--- src/rtl/drum_ctrl_pkg.sv ---
// Shared types for the drum relay controller: state and direction encodings, latched target, width helper.
// Latency: n/a (types and constant functions only).
// Backpressure: n/a.
package my_types;

    // The state encoding is visible to the MCU through state_o, so the values are fixed here.
    typedef enum logic [2:0] {
        ST_IDLE   = 3'd0,
        ST_RUN    = 3'd1,
        ST_DEAD   = 3'd2,
        ST_SETTLE = 3'd3,
        ST_FAULT  = 3'd4
    } state_e;

    // Command direction codes.  The spare code 11 means stop as well.
    typedef enum logic [1:0] {
        DIR_STOP     = 2'b00,
        DIR_FWD      = 2'b01,
        DIR_REV      = 2'b10,
        DIR_STOP_ALT = 2'b11
    } dir_e;

    localparam int VEL_W = 3;

    // Direction and velocity that the controller is working towards.
    typedef struct packed {
        dir_e             dir;
        logic [VEL_W-1:0] vel;
    } target_t;

    // Number of bits needed to represent value (at least one).
    function automatic int GET_WIDTH(input int value);
        int w;
        w = 1;
        for (int i = 1; i < 32; i++) begin
            if ((value >> i) != 0) begin
                w = i + 1;
            end
        end
        return w;
    endfunction

    // Folds the spare direction code onto stop so the FSM only sees three directions.
    function automatic dir_e norm_dir(input logic [1:0] raw);
        dir_e d;
        if (raw == DIR_STOP_ALT) begin
            d = DIR_STOP;
        end else begin
            d = dir_e'(raw);
        end
        return d;
    endfunction

endpackage

--- src/rtl/drum_ctrl_sync2.sv ---
// Two-flop synchronizer for one asynchronous pin, with the reset value chosen per instance.
// Latency: 2 clk from pin change to q.
// Backpressure: none; free-running.
module drum_sync2 #(
    parameter logic RST_VAL = 1'b0
) (
    input  logic clk,
    input  logic rst,
    input  logic d,
    output logic q
);

    logic meta_q;
    logic meta_d;
    logic sync_q;
    logic sync_d;

    // Next values of the chain: first stage samples the pin, second stage follows the first.
    always_comb begin
        meta_d = d;
        sync_d = meta_q;
    end

    // Chain registers.  Reset puts both stages at the pin's safe level so no fault is seen spuriously.
    always_ff @(posedge clk or posedge rst) begin
        if (rst) begin
            meta_q <= RST_VAL;
            sync_q <= RST_VAL;
        end else begin
            meta_q <= meta_d;
            sync_q <= sync_d;
        end
    end

    assign q = sync_q;

endmodule

--- src/rtl/drum_ctrl.sv ---
// Drum relay sequencer: break-before-make direction relays, velocity settle, fault lockout.
// Latency: relay outputs change 1 clk after the deciding cycle; pin faults reach the relays in 3 clk.
// Backpressure: cmd_ready is low outside IDLE/RUN or while a fault condition is present.
module drum_ctrl #(
    parameter int DEAD_CYCLES   = 7_200_000,
    parameter int SETTLE_CYCLES = 3_600_000
) (
    input  logic       clk,
    input  logic       aclr,
    input  logic       cmd_valid,
    input  logic [1:0] cmd_dir,
    input  logic [2:0] cmd_vel,
    output logic       cmd_ready,
    input  logic       wire_break,
    input  logic       power_OK,
    input  logic       wb_ena,
    input  logic       fault_clr,
    output logic       drum_fwd,
    output logic       drum_rev,
    output logic [2:0] drum_vel,
    output logic       busy,
    output logic       fault,
    output logic [1:0] fault_cause,
    output logic [2:0] state_o
);

    import my_types::*;

    // DEAD_CYCLES and SETTLE_CYCLES must both be at least 2; the timer reload is N-1 and
    // a reload of zero would collapse the phase into a single cycle.
    localparam int TW_MAX = (DEAD_CYCLES > SETTLE_CYCLES) ? DEAD_CYCLES : SETTLE_CYCLES;
    localparam int TW     = GET_WIDTH(TW_MAX);

    localparam logic [TW-1:0] DEAD_LOAD   = TW'(DEAD_CYCLES - 1);
    localparam logic [TW-1:0] SETTLE_LOAD = TW'(SETTLE_CYCLES - 1);
    localparam logic [TW-1:0] TIMER_ONE   = TW'(1);

    state_e           state_q;
    state_e           state_d;
    logic [TW-1:0]    timer_q;
    logic [TW-1:0]    timer_d;
    target_t          target_q;
    target_t          target_d;
    logic             drum_fwd_q;
    logic             drum_fwd_d;
    logic             drum_rev_q;
    logic             drum_rev_d;
    logic [VEL_W-1:0] drum_vel_q;
    logic [VEL_W-1:0] drum_vel_d;
    logic [1:0]       fault_cause_q;
    logic [1:0]       fault_cause_d;

    logic       wire_break_s;
    logic       power_ok_s;
    logic [1:0] fault_vec;
    logic       fault_cond;
    logic       cmd_accept;
    logic       timer_zero;
    dir_e       cmd_dir_n;

    // Pin synchronizers: a broken wire idles low, a healthy supply idles high.
    drum_sync2 #(.RST_VAL(1'b0)) u_sync_wire_break (
        .clk (clk),
        .rst (aclr),
        .d   (wire_break),
        .q   (wire_break_s)
    );

    drum_sync2 #(.RST_VAL(1'b1)) u_sync_power_ok (
        .clk (clk),
        .rst (aclr),
        .d   (power_OK),
        .q   (power_ok_s)
    );

    // Fault sources in fault_cause bit order, plus handshake and timer status.
    always_comb begin
        fault_vec  = {~power_ok_s, wire_break_s & wb_ena};
        fault_cond = |fault_vec;
        cmd_dir_n  = norm_dir(cmd_dir);
        cmd_ready  = ((state_q == ST_IDLE) || (state_q == ST_RUN)) && !fault_cond;
        cmd_accept = cmd_valid && cmd_ready;
        timer_zero = (timer_q == '0);
    end

    // State register together with the registered relay outputs and sticky fault cause.
    always_ff @(posedge clk or posedge aclr) begin
        if (aclr) begin
            state_q       <= ST_IDLE;
            timer_q       <= '0;
            target_q      <= '{dir: DIR_STOP, vel: '0};
            drum_fwd_q    <= 1'b0;
            drum_rev_q    <= 1'b0;
            drum_vel_q    <= '0;
            fault_cause_q <= '0;
        end else begin
            state_q       <= state_d;
            timer_q       <= timer_d;
            target_q      <= target_d;
            drum_fwd_q    <= drum_fwd_d;
            drum_rev_q    <= drum_rev_d;
            drum_vel_q    <= drum_vel_d;
            fault_cause_q <= fault_cause_d;
        end
    end

    // Next-state logic: command decode, phase timer, fault entry and acknowledge.
    always_comb begin
        state_d  = state_q;
        target_d = target_q;
        timer_d  = timer_zero ? '0 : (timer_q - TIMER_ONE);

        if (fault_cond && (state_q != ST_FAULT)) begin
            // Fault wins over any command presented in the same cycle.
            state_d      = ST_FAULT;
            target_d.dir = DIR_STOP;
            target_d.vel = '0;
            timer_d      = '0;
        end else begin
            case (state_q)
                ST_IDLE: begin
                    if (cmd_accept) begin
                        target_d.dir = cmd_dir_n;
                        target_d.vel = cmd_vel;
                        if (cmd_dir_n != DIR_STOP) begin
                            state_d = ST_SETTLE;
                            timer_d = SETTLE_LOAD;
                        end
                    end
                end
                ST_RUN: begin
                    if (cmd_accept) begin
                        target_d.dir = cmd_dir_n;
                        target_d.vel = cmd_vel;
                        if (cmd_dir_n == target_q.dir) begin
                            // Same direction: only a velocity change needs a settle phase.
                            if (cmd_vel != target_q.vel) begin
                                state_d = ST_SETTLE;
                                timer_d = SETTLE_LOAD;
                            end
                        end else begin
                            // Reversal or stop: open the direction relay and wait out the dead time.
                            state_d = ST_DEAD;
                            timer_d = DEAD_LOAD;
                        end
                    end
                end
                ST_DEAD: begin
                    if (timer_zero) begin
                        if (target_q.dir == DIR_STOP) begin
                            state_d = ST_IDLE;
                        end else begin
                            state_d = ST_SETTLE;
                            timer_d = SETTLE_LOAD;
                        end
                    end
                end
                ST_SETTLE: begin
                    if (timer_zero) begin
                        state_d = ST_RUN;
                    end
                end
                ST_FAULT: begin
                    if (fault_clr && !fault_cond) begin
                        state_d      = ST_DEAD;
                        timer_d      = DEAD_LOAD;
                        target_d.dir = DIR_STOP;
                        target_d.vel = '0;
                    end
                end
                default: begin
                    state_d = ST_IDLE;
                    timer_d = '0;
                end
            endcase
        end
    end

    // Output logic: relay next values keyed on the transition taken, so a direction relay
    // only ever closes on SETTLE->RUN, after the velocity relays have already moved.
    always_comb begin
        drum_fwd_d    = drum_fwd_q;
        drum_rev_d    = drum_rev_q;
        drum_vel_d    = drum_vel_q;
        fault_cause_d = fault_cause_q | fault_vec;

        if ((state_q != ST_FAULT) && (state_d == ST_FAULT)) begin
            drum_fwd_d = 1'b0;
            drum_rev_d = 1'b0;
            drum_vel_d = '0;
        end else if ((state_q == ST_FAULT) && (state_d == ST_DEAD)) begin
            fault_cause_d = '0;
        end else begin
            if ((state_d == ST_SETTLE) && (state_q != ST_SETTLE)) begin
                drum_vel_d = target_d.vel;
            end
            if ((state_q == ST_RUN) && (state_d == ST_DEAD)) begin
                drum_fwd_d = 1'b0;
                drum_rev_d = 1'b0;
            end
            if ((state_q == ST_DEAD) && (state_d == ST_IDLE)) begin
                drum_vel_d = '0;
            end
            if ((state_q == ST_SETTLE) && (state_d == ST_RUN)) begin
                drum_fwd_d = (target_q.dir == DIR_FWD);
                drum_rev_d = (target_q.dir == DIR_REV);
            end
        end

        drum_fwd    = drum_fwd_q;
        drum_rev    = drum_rev_q;
        drum_vel    = drum_vel_q;
        fault_cause = fault_cause_q;
        busy        = (state_q != ST_IDLE) && (state_q != ST_RUN);
        fault       = (state_q == ST_FAULT);
        state_o     = state_q;
    end

endmodule

--- config.mk ---
export PLATFORM = asap7
export DESIGN_NAME = drum_ctrl
export DESIGN_NICKNAME = d
export VERILOG_FILES = /design/src/rtl/drum_ctrl_pkg.sv /design/src/rtl/drum_ctrl_sync2.sv /design/src/rtl/drum_ctrl.sv
export SDC_FILE = /design/constraint.sdc
export NUM_CORES = 1
export LEC_CHECK = 0
export CAP_MARGIN = 10
export CORE_ASPECT_RATIO = 0.9
export CORE_UTILIZATION = 57
export CORNER = TC
export DETAILED_ROUTE_END_ITERATION = 7
export DONT_BUFFER_PORTS = 1
export GPL_TIMING_DRIVEN = 1
export HOLD_SLACK_MARGIN = 6.0
export PLACE_DENSITY = 0.78
export RECOVER_POWER = 50
export SYNTH_ARGS = -nofsm -noshare
export SYNTH_HDL_FRONTEND = slang
export SYNTH_HIERARCHICAL = 1
export SYNTH_MINIMUM_KEEP_SIZE = 0
export SYNTH_SLANG_ARGS = --single-unit
--- constraint.sdc ---
# times in ps, capacitances in fF
create_clock -name clk -period 330 [get_ports clk]
set_input_delay 33 -clock clk [delete_from_list [all_inputs] [get_ports clk]]
set_output_delay 33 -clock clk [all_outputs]
set_load 1 [all_outputs]
# ---- Yosys cells after proc, flatten, opt, wreduce, memory -nomap -nowiden
# Index checks and enable logic that the tools add are counted.
dict set report word_totals {
  in_bits 12
  regBits 42
  elab_cells 102
}
dict set report classes {
  eq_ne 19
  add_sub_neg 1
  muxes 40
  n_bitwise 3
  n_reduce_logical 27
}
# cell n
set op_table {}
lappend op_table {{$mux W23} 10}
lappend op_table {{$pmux W23 S5} 1}
lappend op_table {{$mux W3} 13}
lappend op_table {{$logic_not A23 Y1} 1}
lappend op_table {{$sub A23 B1 Y23 const B} 1}
lappend op_table {{$mux W5} 3}
lappend op_table {{$pmux W3 S5} 1}
lappend op_table {{$eq A3 B2 Y1 const B} 4}
lappend op_table {{$reduce_bool A3 Y1} 4}
lappend op_table {{$logic_and A1 B1 Y1} 11}
lappend op_table {{$pmux W5 S2} 1}
lappend op_table {{$ne A3 B1 Y1 const B} 3}
lappend op_table {{$mux W2} 4}
lappend op_table {{$mux W1} 7}
lappend op_table {{$eq A3 B1 Y1 const B} 2}
lappend op_table {{$eq A3 B3 Y1 const B} 2}
lappend op_table {{$logic_not A3 Y1} 2}
lappend op_table {{$eq A2 B2 Y1 const B} 2}
lappend op_table {{$reduce_and A2 Y1} 2}
lappend op_table {{$reduce_or A2 Y1} 2}
lappend op_table {{$ne A3 B2 Y1 const B} 1}
lappend op_table {{$ne A3 B3 Y1} 1}
lappend op_table {{$ne A3 B3 Y1 const B} 1}
lappend op_table {{$reduce_and A3 Y1} 1}
lappend op_table {{other kinds (10)} 10}

# ---- Logic depth before layout (Yosys ltp)
# Gate-level depths: netlist of the first run.
dict set report depth {
  word_depth 14
  depth_mapped 10
}

# ---- By module
# Netlist of the first run, hierarchy kept.
# module area_each_um2 cells_per_inst seq_area_each_um2 instances
set by_module_without_submodules {}
lappend by_module_without_submodules {drum_ctrl 35.036 237 14.405 1}
lappend by_module_without_submodules {drum_sync2 1.021 6 0.758 2}

# ---- Worst setup path before layout of the first run
# OpenSTA, ideal clock, no wires.
dict set report synth_timing {
  path_type {reg-to-reg}
  startpoint {register timer_q[0]}
  endpoint {register drum_vel_q[0], in the netlist drum_vel[0]}
  setup_time_ps 18.7
  arrival_ps 321.5
  setup_slack_ps -10.2
  stages_incl_launch_ff 10
  cell_sequence {DFFASRHQNx1 > AND4x2 > AND3x1 > BUFx6f > AND4x2 > AO211x2 > OA211x2 > BUFx6f > OA21x2 > AO21x2}
}
dict set report synth_via {
  elab_chain_len 9
  word_cells_on_any_way 19
  classes_between {eq/ne (4); mux (7); reduce/logical (8)}
}
# item line_no
set synth_lines {}
lappend synth_lines {{start, declared} drum_ctrl.sv:40} ;# logic [TW-1:0] timer_q;
lappend synth_lines {{start signal, assigned} drum_ctrl.sv:98} ;# timer_q <= timer_d;
lappend synth_lines {{$logic_not A23 Y1 (*)} drum_ctrl.sv:83} ;# timer_zero = (timer_q == '0);
lappend synth_lines {{$mux W3, on equally long branches} {drum_ctrl.sv:159, drum_ctrl.sv:149}}
lappend synth_lines {{$pmux W3 S5 (*)} drum_ctrl.sv:120} ;# case (state_q)
lappend synth_lines {{$mux W3 (*)} drum_ctrl.sv:113} ;# if (fault_cond && (state_q != ST_FAULT)) begin
lappend synth_lines {{$logic_not A3 Y1} drum_ctrl.sv:201} ;# if ((state_q == ST_DEAD) && (state_d == ST_IDLE)) begin
lappend synth_lines {{$logic_and A1 B1 Y1} drum_ctrl.sv:201}
lappend synth_lines {{$mux W3} drum_ctrl.sv:201}
lappend synth_lines {{$mux W3} drum_ctrl.sv:191} ;# end else if ((state_q == ST_FAULT) && (state_d == ST_DEAD)) begin
lappend synth_lines {{$mux W3} drum_ctrl.sv:187} ;# if ((state_q != ST_FAULT) && (state_d == ST_FAULT)) begin
lappend synth_lines {{end signal, assigned} drum_ctrl.sv:102} ;# drum_vel_q <= drum_vel_d;
lappend synth_lines {{end, declared} drum_ctrl.sv:48} ;# logic [VEL_W-1:0] drum_vel_q;
# Every way passes the cells marked *; elsewhere a longest branch is shown, timed or not. The select of a mux whose other input is x is not followed.
# A chain may end at the register's enable or synchronous reset.

# ---- Final worst setup path of the first run
dict set report layout_timing {
  startpoint {register u_sync_wire_break.sync_q, in the netlist u_sync_wire_break/q}
  endpoint {register drum_vel_q[0], in the netlist drum_vel[0]}
}
dict set report layout_via {
  elab_chain_len 13
  word_cells_on_any_way 31
  classes_between {eq/ne (4); mux (13); bitwise (1); reduce/logical (13)}
}
# item line_no
set layout_lines {}
lappend layout_lines {{start, declared} drum_ctrl_sync2.sv:15} ;# logic sync_q;
lappend layout_lines {{start signal, assigned} drum_ctrl_sync2.sv:31} ;# sync_q <= sync_d;
lappend layout_lines {{$and A1 B1 Y1 (*)} drum_ctrl.sv:78} ;# fault_vec = {~power_ok_s, wire_break_s & wb_ena};
lappend layout_lines {{$reduce_or A2 Y1 (*)} drum_ctrl.sv:79} ;# fault_cond = |fault_vec;
lappend layout_lines {{$logic_not A1 Y1} {drum_ctrl.sv:81, drum_ctrl.sv:164}}
lappend layout_lines {{$logic_and A1 B1 Y1} drum_ctrl.sv:81} ;# cmd_ready = ((state_q == ST_IDLE) || (state_q == ST_RUN)) && !fault_cond;
lappend layout_lines {{$logic_and A1 B1 Y1} drum_ctrl.sv:82} ;# cmd_accept = cmd_valid && cmd_ready;
lappend layout_lines {{$mux W3, on equally long branches} {drum_ctrl.sv:132, drum_ctrl.sv:122}}
lappend layout_lines {{$pmux W3 S5} drum_ctrl.sv:120}
lappend layout_lines {{$mux W3} drum_ctrl.sv:113}
lappend layout_lines {{$logic_not A3 Y1} drum_ctrl.sv:201}
lappend layout_lines {{$logic_and A1 B1 Y1} drum_ctrl.sv:201}
lappend layout_lines {{$mux W3} drum_ctrl.sv:201}
lappend layout_lines {{$mux W3} drum_ctrl.sv:191}
lappend layout_lines {{$mux W3} drum_ctrl.sv:187}
# Marks and branches as above.

==> impl_metrics.env, run 1 <==
export IMPL_rsz0062_at_grt="yes"
export IMPL_finalPower_uw=485
export IMPL_cts_tree="done"
export IMPL_power_density_mw_per_mm2=10800
export IMPL_tightestPinTransition_ps=153
export IMPL_grt_overflow=0
export IMPL_pin_count=25
export IMPL_cts_buffers=5
export IMPL_root_buffer="BUFx2"
export IMPL_synth_cells=249
export IMPL_synth_seq_cells=42
export IMPL_io_buffers=0
export IMPL_max_slew_margin=0.520
export IMPL_antenna_cells=0
export IMPL_final_hold_viol_count=0
export IMPL_avgSynthCellArea_um2=0.149
export IMPL_place_hpwl_um=516
export IMPL_fill_cells=326
export IMPL_min_path_type="in -> reg"
export IMPL_yosysSeqAreaShare=0.429
export IMPL_vias_per_cell=6.44
export IMPL_yosys_warnings=34
export IMPL_drc=0
export IMPL_fin_worst_skew_ps=6.27
export IMPL_fin_crit_sh=0.990
export IMPL_synth_commonest_cells="DFFASRHQNx1 (42), AO21x1 (25), AND2x2 (21)"
export IMPL_htree_levels=2
export IMPL_ir_drop_uv=3160
export IMPL_rows=28
export IMPL_grt_max_degree=22
export IMPL_dieArea_um2=101
export IMPL_crit_type="reg -> reg"
export IMPL_placed_cell_area_um2=42.1
export IMPL_maxSlewViolCount=0
export IMPL_nNetsFinal=359
export IMPL_die_h_um=9.65
export IMPL_syn_cell_area_um2=37.1
export IMPL_drtAntennaViolNets=0
export IMPL_clk_pin_slew_ps=40
export IMPL_drive_gt1_frac=0.468
export IMPL_synth_area_top_cells="DFFASRHQNx1 (43%), XNOR2x2 (7.4%), AO21x1 (5.9%)"
export IMPL_routed_wirelength_um=691
export IMPL_firstDrtPassIters=4
export IMPL_final_core_util=0.706
export IMPL_end_kind="register"
export IMPL_gp_congestion=0.545
export IMPL_wire_per_inst_um=1.71
export IMPL_path_max_fanout=8
export IMPL_netlist_area_leader_share=0.429
export IMPL_finalSetupViolCount=0
export IMPL_insertion_delay_ps=56
export IMPL_final_cells=404
export IMPL_yosysTopAreaCell="DFFASRHQNx1"
export IMPL_track_usage=0.0876
export IMPL_arrival_ps=381
export IMPL_drv_cap=0
export IMPL_outcome="complete, no violations"
export IMPL_clock_sinks=42
export IMPL_clk_path_buf_depth=2
export IMPL_grt_pass1_vias=2576
export IMPL_ys_types=44
export IMPL_dr_total_vias=2601
export IMPL_fin_area_um2=45.0
export IMPL_period_minus_slack_ps=327
export IMPL_die_w_um=10.5
export IMPL_synth_top_flop_cell="DFFASRHQNx1"
export IMPL_core_area_um2=63.7
export IMPL_grt_pass1_wl_um=1130
export IMPL_p_leak_nw=35.0
export IMPL_place_inst=366
export IMPL_drt_iter0_markers=76
export IMPL_cp_required_ps=385
export IMPL_ys_async_sr_fraction=1.00
export IMPL_yosysMostFrequentCell="DFFASRHQNx1"
export IMPL_cp_start_kind="register"
export IMPL_hold_slack_ps=9.36
export IMPL_max_freq_ghz=3.06
export IMPL_syn_to_final_growth_pct=21.3
export IMPL_initial_core_util=0.582
-- power by group --
group | internal [mW] | leakage (nW) | switching (mW) | total (mW)
Clock | 0.0212 | 0.588 | 0.0502 | 0.0714
Sequential | 0.159 | 6.70 | 0.0259 | 0.185
Combinational | 0.137 | 27.7 | 0.0919 | 0.228
Total | 0.317 | 35.0 | 0.168 | 0.485
-- cells by family after synthesis --
group,share of synthesized area
buf+inv,0.0684
compound gates,0.196
other cells,0.00354
flops,0.429
xor+xnor,0.0822
simple gates,0.221
-- critical path, stage by stage, from the launching register on --
cell,delay (ps)
DFFASRHQNx1,69
INVx3,11
AND2x4,21
OR4x1,44
OR4x1,46
AO211x2,28
OA211x2,49
OA21x2,31
AO21x2,25
-- placed cells by master, fill, tap and decap left out, types with 2 or more instances in the layout --
| master | instances |
|---|---|
| AO32x1 | 3 |
| AO21x2 | 3 |
| AND4x2 | 9 |
| INVx1 | 21 |
| NAND2x1 | 9 |
| AO22x2 | 3 |
| BUFx2 | 34 |
| OA21x2 | 14 |
| XNOR2x2 | 17 |
| BUFx3 | 32 |
| INVx6 | 2 |
| TIEHIx1 | 42 |
| AND3x1 | 11 |
| AND4x1 | 4 |
| AO21x1 | 25 |
| AND2x4 | 2 |
| OAI21x1 | 2 |
| DFFASRHQNx1 | 42 |
| OR2x2 | 6 |
| INVx3 | 6 |
| OR4x1 | 4 |
| OA211x2 | 2 |
| OR5x1 | 2 |
| AND2x2 | 20 |
| NOR2x1 | 6 |
| AOI21x1 | 8 |
| XOR2x2 | 2 |
-- cell type report --
cell class	count	area, um^2	area share
Clock buffer	6	0.437	0.00973
Clock inverter	2	0.160	0.00357
Inverter	29	1.57	0.0350
Multi-Input combinational cell	167	18.6	0.413
Sequential cell	42	15.9	0.354
Tap cell	56	1.63	0.0363
Tie cell	42	1.84	0.0409
Timing Repair Buffer	60	4.84	0.108
-- flip-flops by register name, summed over array words and instances, names as in the netlist --
register / cells
u_sync_wire_break/meta_q: 1
drum_fwd: 1
target_q: 5
state_o: 3
u_sync_power_ok/meta_q: 1
drum_rev: 1
u_sync_wire_break/q: 1
timer_q: 23
u_sync_power_ok/q: 1
fault_cause: 2
drum_vel: 3
-- through the flow --
stage          setup TNS, ps  setup slack, ps
2_1_floorplan          -38.6            -7.39
3_3_place_gp               0             6.62
3_5_place_dp               0             7.53
4_1_cts                    0             2.36
5_1_grt                -2.31            -1.25
6_report                   0             3.42
-- worst paths after layout --
check / startpoint / endpoint / slack, ps / cells after the start
worst max-delay path: u_sync_wire_break/q / drum_vel[0] / 3 / 8
worst min-delay path: cmd_vel[0] / target_q[0] / 9 / 3
worst max register to register: u_sync_wire_break/q / drum_vel[0] / 3 / 8
worst min register to register: u_sync_power_ok/meta_q / u_sync_power_ok/q / 51 / 1
max in group asynchronous: aclr / timer_q[15] / 180 / 4
min in group asynchronous: aclr / u_sync_wire_break/meta_q / 11 / 4
-- repair_timing --
item / in CTS / in global routing
pin swaps: 0 / 2
endpoints found under the setup margin: 6 / 9
setup buffers: 0 / 3
resized for setup: 1 / 1
hold endpoints to repair: 30 / 0
hold buffers: 27 / 0
-- layer usage --
layer  part of all wire  wire (um)  GRT usage
M7                    0          0          0
M5                0.029         20     0.0212
M2                 0.35        244      0.182
M3                 0.51        354      0.188
M4                 0.10         71     0.0335
M6                    0          0          0
(Power assumes the default switching activity.)
==> run 2: changes to the inputs <==
- ABC_AREA: default -> 1
==> run 2 against run 1 <==
Effect of this change:
- register-to-register slack better by 8 ps
- clock skew up 0.50 ps
- highest routed layer unchanged
- maximum frequency up 2.6%
==> impl_metrics.env, run 2 <==
export IMPL_syn_cell_area_um2=41.1
export IMPL_rsz0062_at_grt="no"
export IMPL_cp_num_buf_inv=0
export IMPL_final_cells=437
export IMPL_r2r_start="timer_q[0]"
export IMPL_final_core_util=0.681
export IMPL_mostFrequentLayoutCells="DFFASRHQNx1 (42), TIEHIx1 (42), INVx1 (41)"
export IMPL_finalPower_uw=791
export IMPL_clk_path_buf_depth=2
export IMPL_largest_reg_flops=23
export IMPL_rows=29
export IMPL_max_freq_ghz=3.14
export IMPL_cp_required_ps=366
export IMPL_syn_to_final_growth_pct=15.5
export IMPL_drv_cap=0
export IMPL_io_buffers=0
export IMPL_grtUsagem4=0.0317
export IMPL_yosysSeqAreaShare=0.387
export IMPL_grt_busiest_layer="M2"
export IMPL_fin_crit_sh=0.965
export IMPL_outcome="complete, no violations"
export IMPL_tightestPinTransition_ps=170
export IMPL_htree_levels=2
export IMPL_dp_slack_ps=4.15
export IMPL_root_buffer="BUFx2"
export IMPL_drt_iter0_markers=77
export IMPL_place_hpwl_um=533
export IMPL_top_regs="timer_q: 23 flops, target_q: 5 flops"
export IMPL_hold_slack_ps=9.20
export IMPL_firstDrtPassIters=4
export IMPL_drtAntennaViolNets=0
export IMPL_post_cts_resized=0
export IMPL_power_density_mw_per_mm2=16700
export IMPL_initial_core_util=0.590
export IMPL_min_path_type="in -> reg"
export IMPL_period_minus_slack_ps=318
export IMPL_multi_input_area_um2=21.7
export IMPL_tns_ps=0
export IMPL_die_w_um=11.0
export IMPL_placed_cell_area_um2=44.5
export IMPL_antenna_cells=0
export IMPL_maxSlewViolCount=0
export IMPL_clock_sinks=42
export IMPL_routed_wirelength_um=698
export IMPL_cts_tree="done"
export IMPL_finalSetupViolCount=0
export IMPL_yosysTopAreaCell="DFFASRHQNx1"
export IMPL_synth_area_top_cells="DFFASRHQNx1 (39%), OAI21x1 (7.7%), NOR2x1 (6.8%)"
export IMPL_r2r_end="drum_vel[0]"
export IMPL_holdPathEnd="target_q[2]"
export IMPL_fin_area_um2=47.5
export IMPL_drive_gt1_frac=0.269
export IMPL_regArea_um2=15.9
export IMPL_nNetsFinal=390
export IMPL_ys_types=30
export IMPL_critical_path_top_delay_family="simple AND/OR/NAND/NOR gates"
export IMPL_synth_seq_cells=42
export IMPL_crit_type="reg -> reg"
export IMPL_gp_congestion=0.532
export IMPL_cts_buffers=5
export IMPL_m4_length_um=80
export IMPL_arrival_ps=355
export IMPL_synth_cells=296
export IMPL_synth_top_flop_cell="DFFASRHQNx1"
export IMPL_clk_pin_slew_ps=39
export IMPL_pin_count=25
export IMPL_reg2reg_depth=9
export IMPL_dr_total_vias=2702
export IMPL_cp_start_kind="register"
export IMPL_route_m3_wl_um=347
export IMPL_hold_depth=3
export IMPL_crit_top_cell="NOR2x2"
export IMPL_min_from="cmd_vel[2]"
export IMPL_path_max_fanout=5
export IMPL_grt_pass1_vias=2527
export IMPL_synth_commonest_cells="DFFASRHQNx1 (42), INVx1 (40), NOR2x1 (32)"
export IMPL_netlist_area_leader_share=0.387
export IMPL_finalWorstSetupSlack_ps=11.6
export IMPL_avgSynthCellArea_um2=0.139
export IMPL_r2r_setup_slack_ps=12
export IMPL_wire_per_inst_um=1.60
export IMPL_core_area_um2=69.8
export IMPL_path_cells="NAND2x2 -> NOR2x2 -> NAND2x2 -> NOR2x2 -> AOI21x1 -> NOR2x1 -> NAND3x1 -> NOR2x2 -> NOR3x1"
export IMPL_use_m3=0.168
export IMPL_track_usage=0.0809
export IMPL_grtUsagem2=0.176
export IMPL_die_h_um=10.1
export IMPL_grt_pass1_wl_um=1150
export IMPL_grt_max_degree=39
export IMPL_regMostFlops="timer_q"
export IMPL_worst_path_max_delay_cell="DFFASRHQNx1"
export IMPL_vias_per_cell=6.18
export IMPL_drc=0
export IMPL_dieArea_um2=110
export IMPL_place_inst=396
export IMPL_fill_cells=364
export IMPL_wl_m2_um=258
export IMPL_p_leak_nw=33.1
export IMPL_final_hold_viol_count=0
export IMPL_max_slew_margin=0.470
export IMPL_crit_path_max_incr_delay_ps=81
export IMPL_fin_worst_skew_ps=6.76
export IMPL_yosys_warnings=34
export IMPL_ir_drop_uv=4580
export IMPL_grt_overflow=0
export IMPL_end_kind="register"
export IMPL_yosysMostFrequentCell="DFFASRHQNx1"
export IMPL_ys_async_sr_fraction=1.00
export IMPL_insertion_delay_ps=57
[run 2: worst max-delay path by stage]
stage | from | endpoint | slack [ps] | cells past startpoint
2_1_floorplan | timer_q[0] | drum_vel[0] | 31 | 9
3_3_place_gp | timer_q[0] | drum_vel[1] | 9 | 9
3_5_place_dp | state_o[2] | drum_fwd | 4 | 7
4_1_cts | timer_q[0] | drum_vel[0] | 3 | 9
5_1_grt | timer_q[0] | drum_vel[2] | 1 | 9
6_report | timer_q[0] | drum_vel[0] | 12 | 9
[run 2: routing by layer]
metal,part of all wire,vias to the layer above
M1,-,1058
M2,0.37,1476
M3,0.50,155
M4,0.11,13
M5,0.017,0
M6,0,0
M7,0,-
[run 2: cells by family after synthesis]
group | count (synthesis) | share of synthesized area
simple gates | 108 | 0.283
compound gates | 73 | 0.193
buf+inv | 57 | 0.0833
flops | 42 | 0.387
xor+xnor | 13 | 0.0507
other cells | 3 | 0.00319
[run 2: repair_timing]
item                                    in CTS  in global routing
setup buffers                                0                  5
endpoints found under the hold margin       51                  6
hold buffers                                23                  5
endpoints found under the setup margin       0                 25
[run 2: final cells by class]
class / count / share of cell area
Multi-Input combinational cell: 194 / 0.456
Sequential cell: 42 / 0.335
Tap cell: 58 / 0.0356
Timing Repair Buffer: 42 / 0.0697
Inverter: 51 / 0.0522
Clock buffer: 6 / 0.00921
Clock inverter: 2 / 0.00338
Tie cell: 42 / 0.0387
[run 2: worst register-to-register path: stages (launching register included)]
cell and delay [ps]:
DFFASRHQNx1 81, NAND2x2 29, NOR2x2 24, NAND2x2 29, NOR2x2 30, AOI21x1 21, NOR2x1 20, NAND3x1 26
NOR2x2 24, NOR3x1 16
[run 2: report_power, final]
group	internal, mW	leakage (nW)	switching [mW]
Sequential	0.192	6.69	0.0446
Clock	0.0212	0.588	0.0507
Combinational	0.201	25.8	0.283
Total	0.414	33.1	0.378
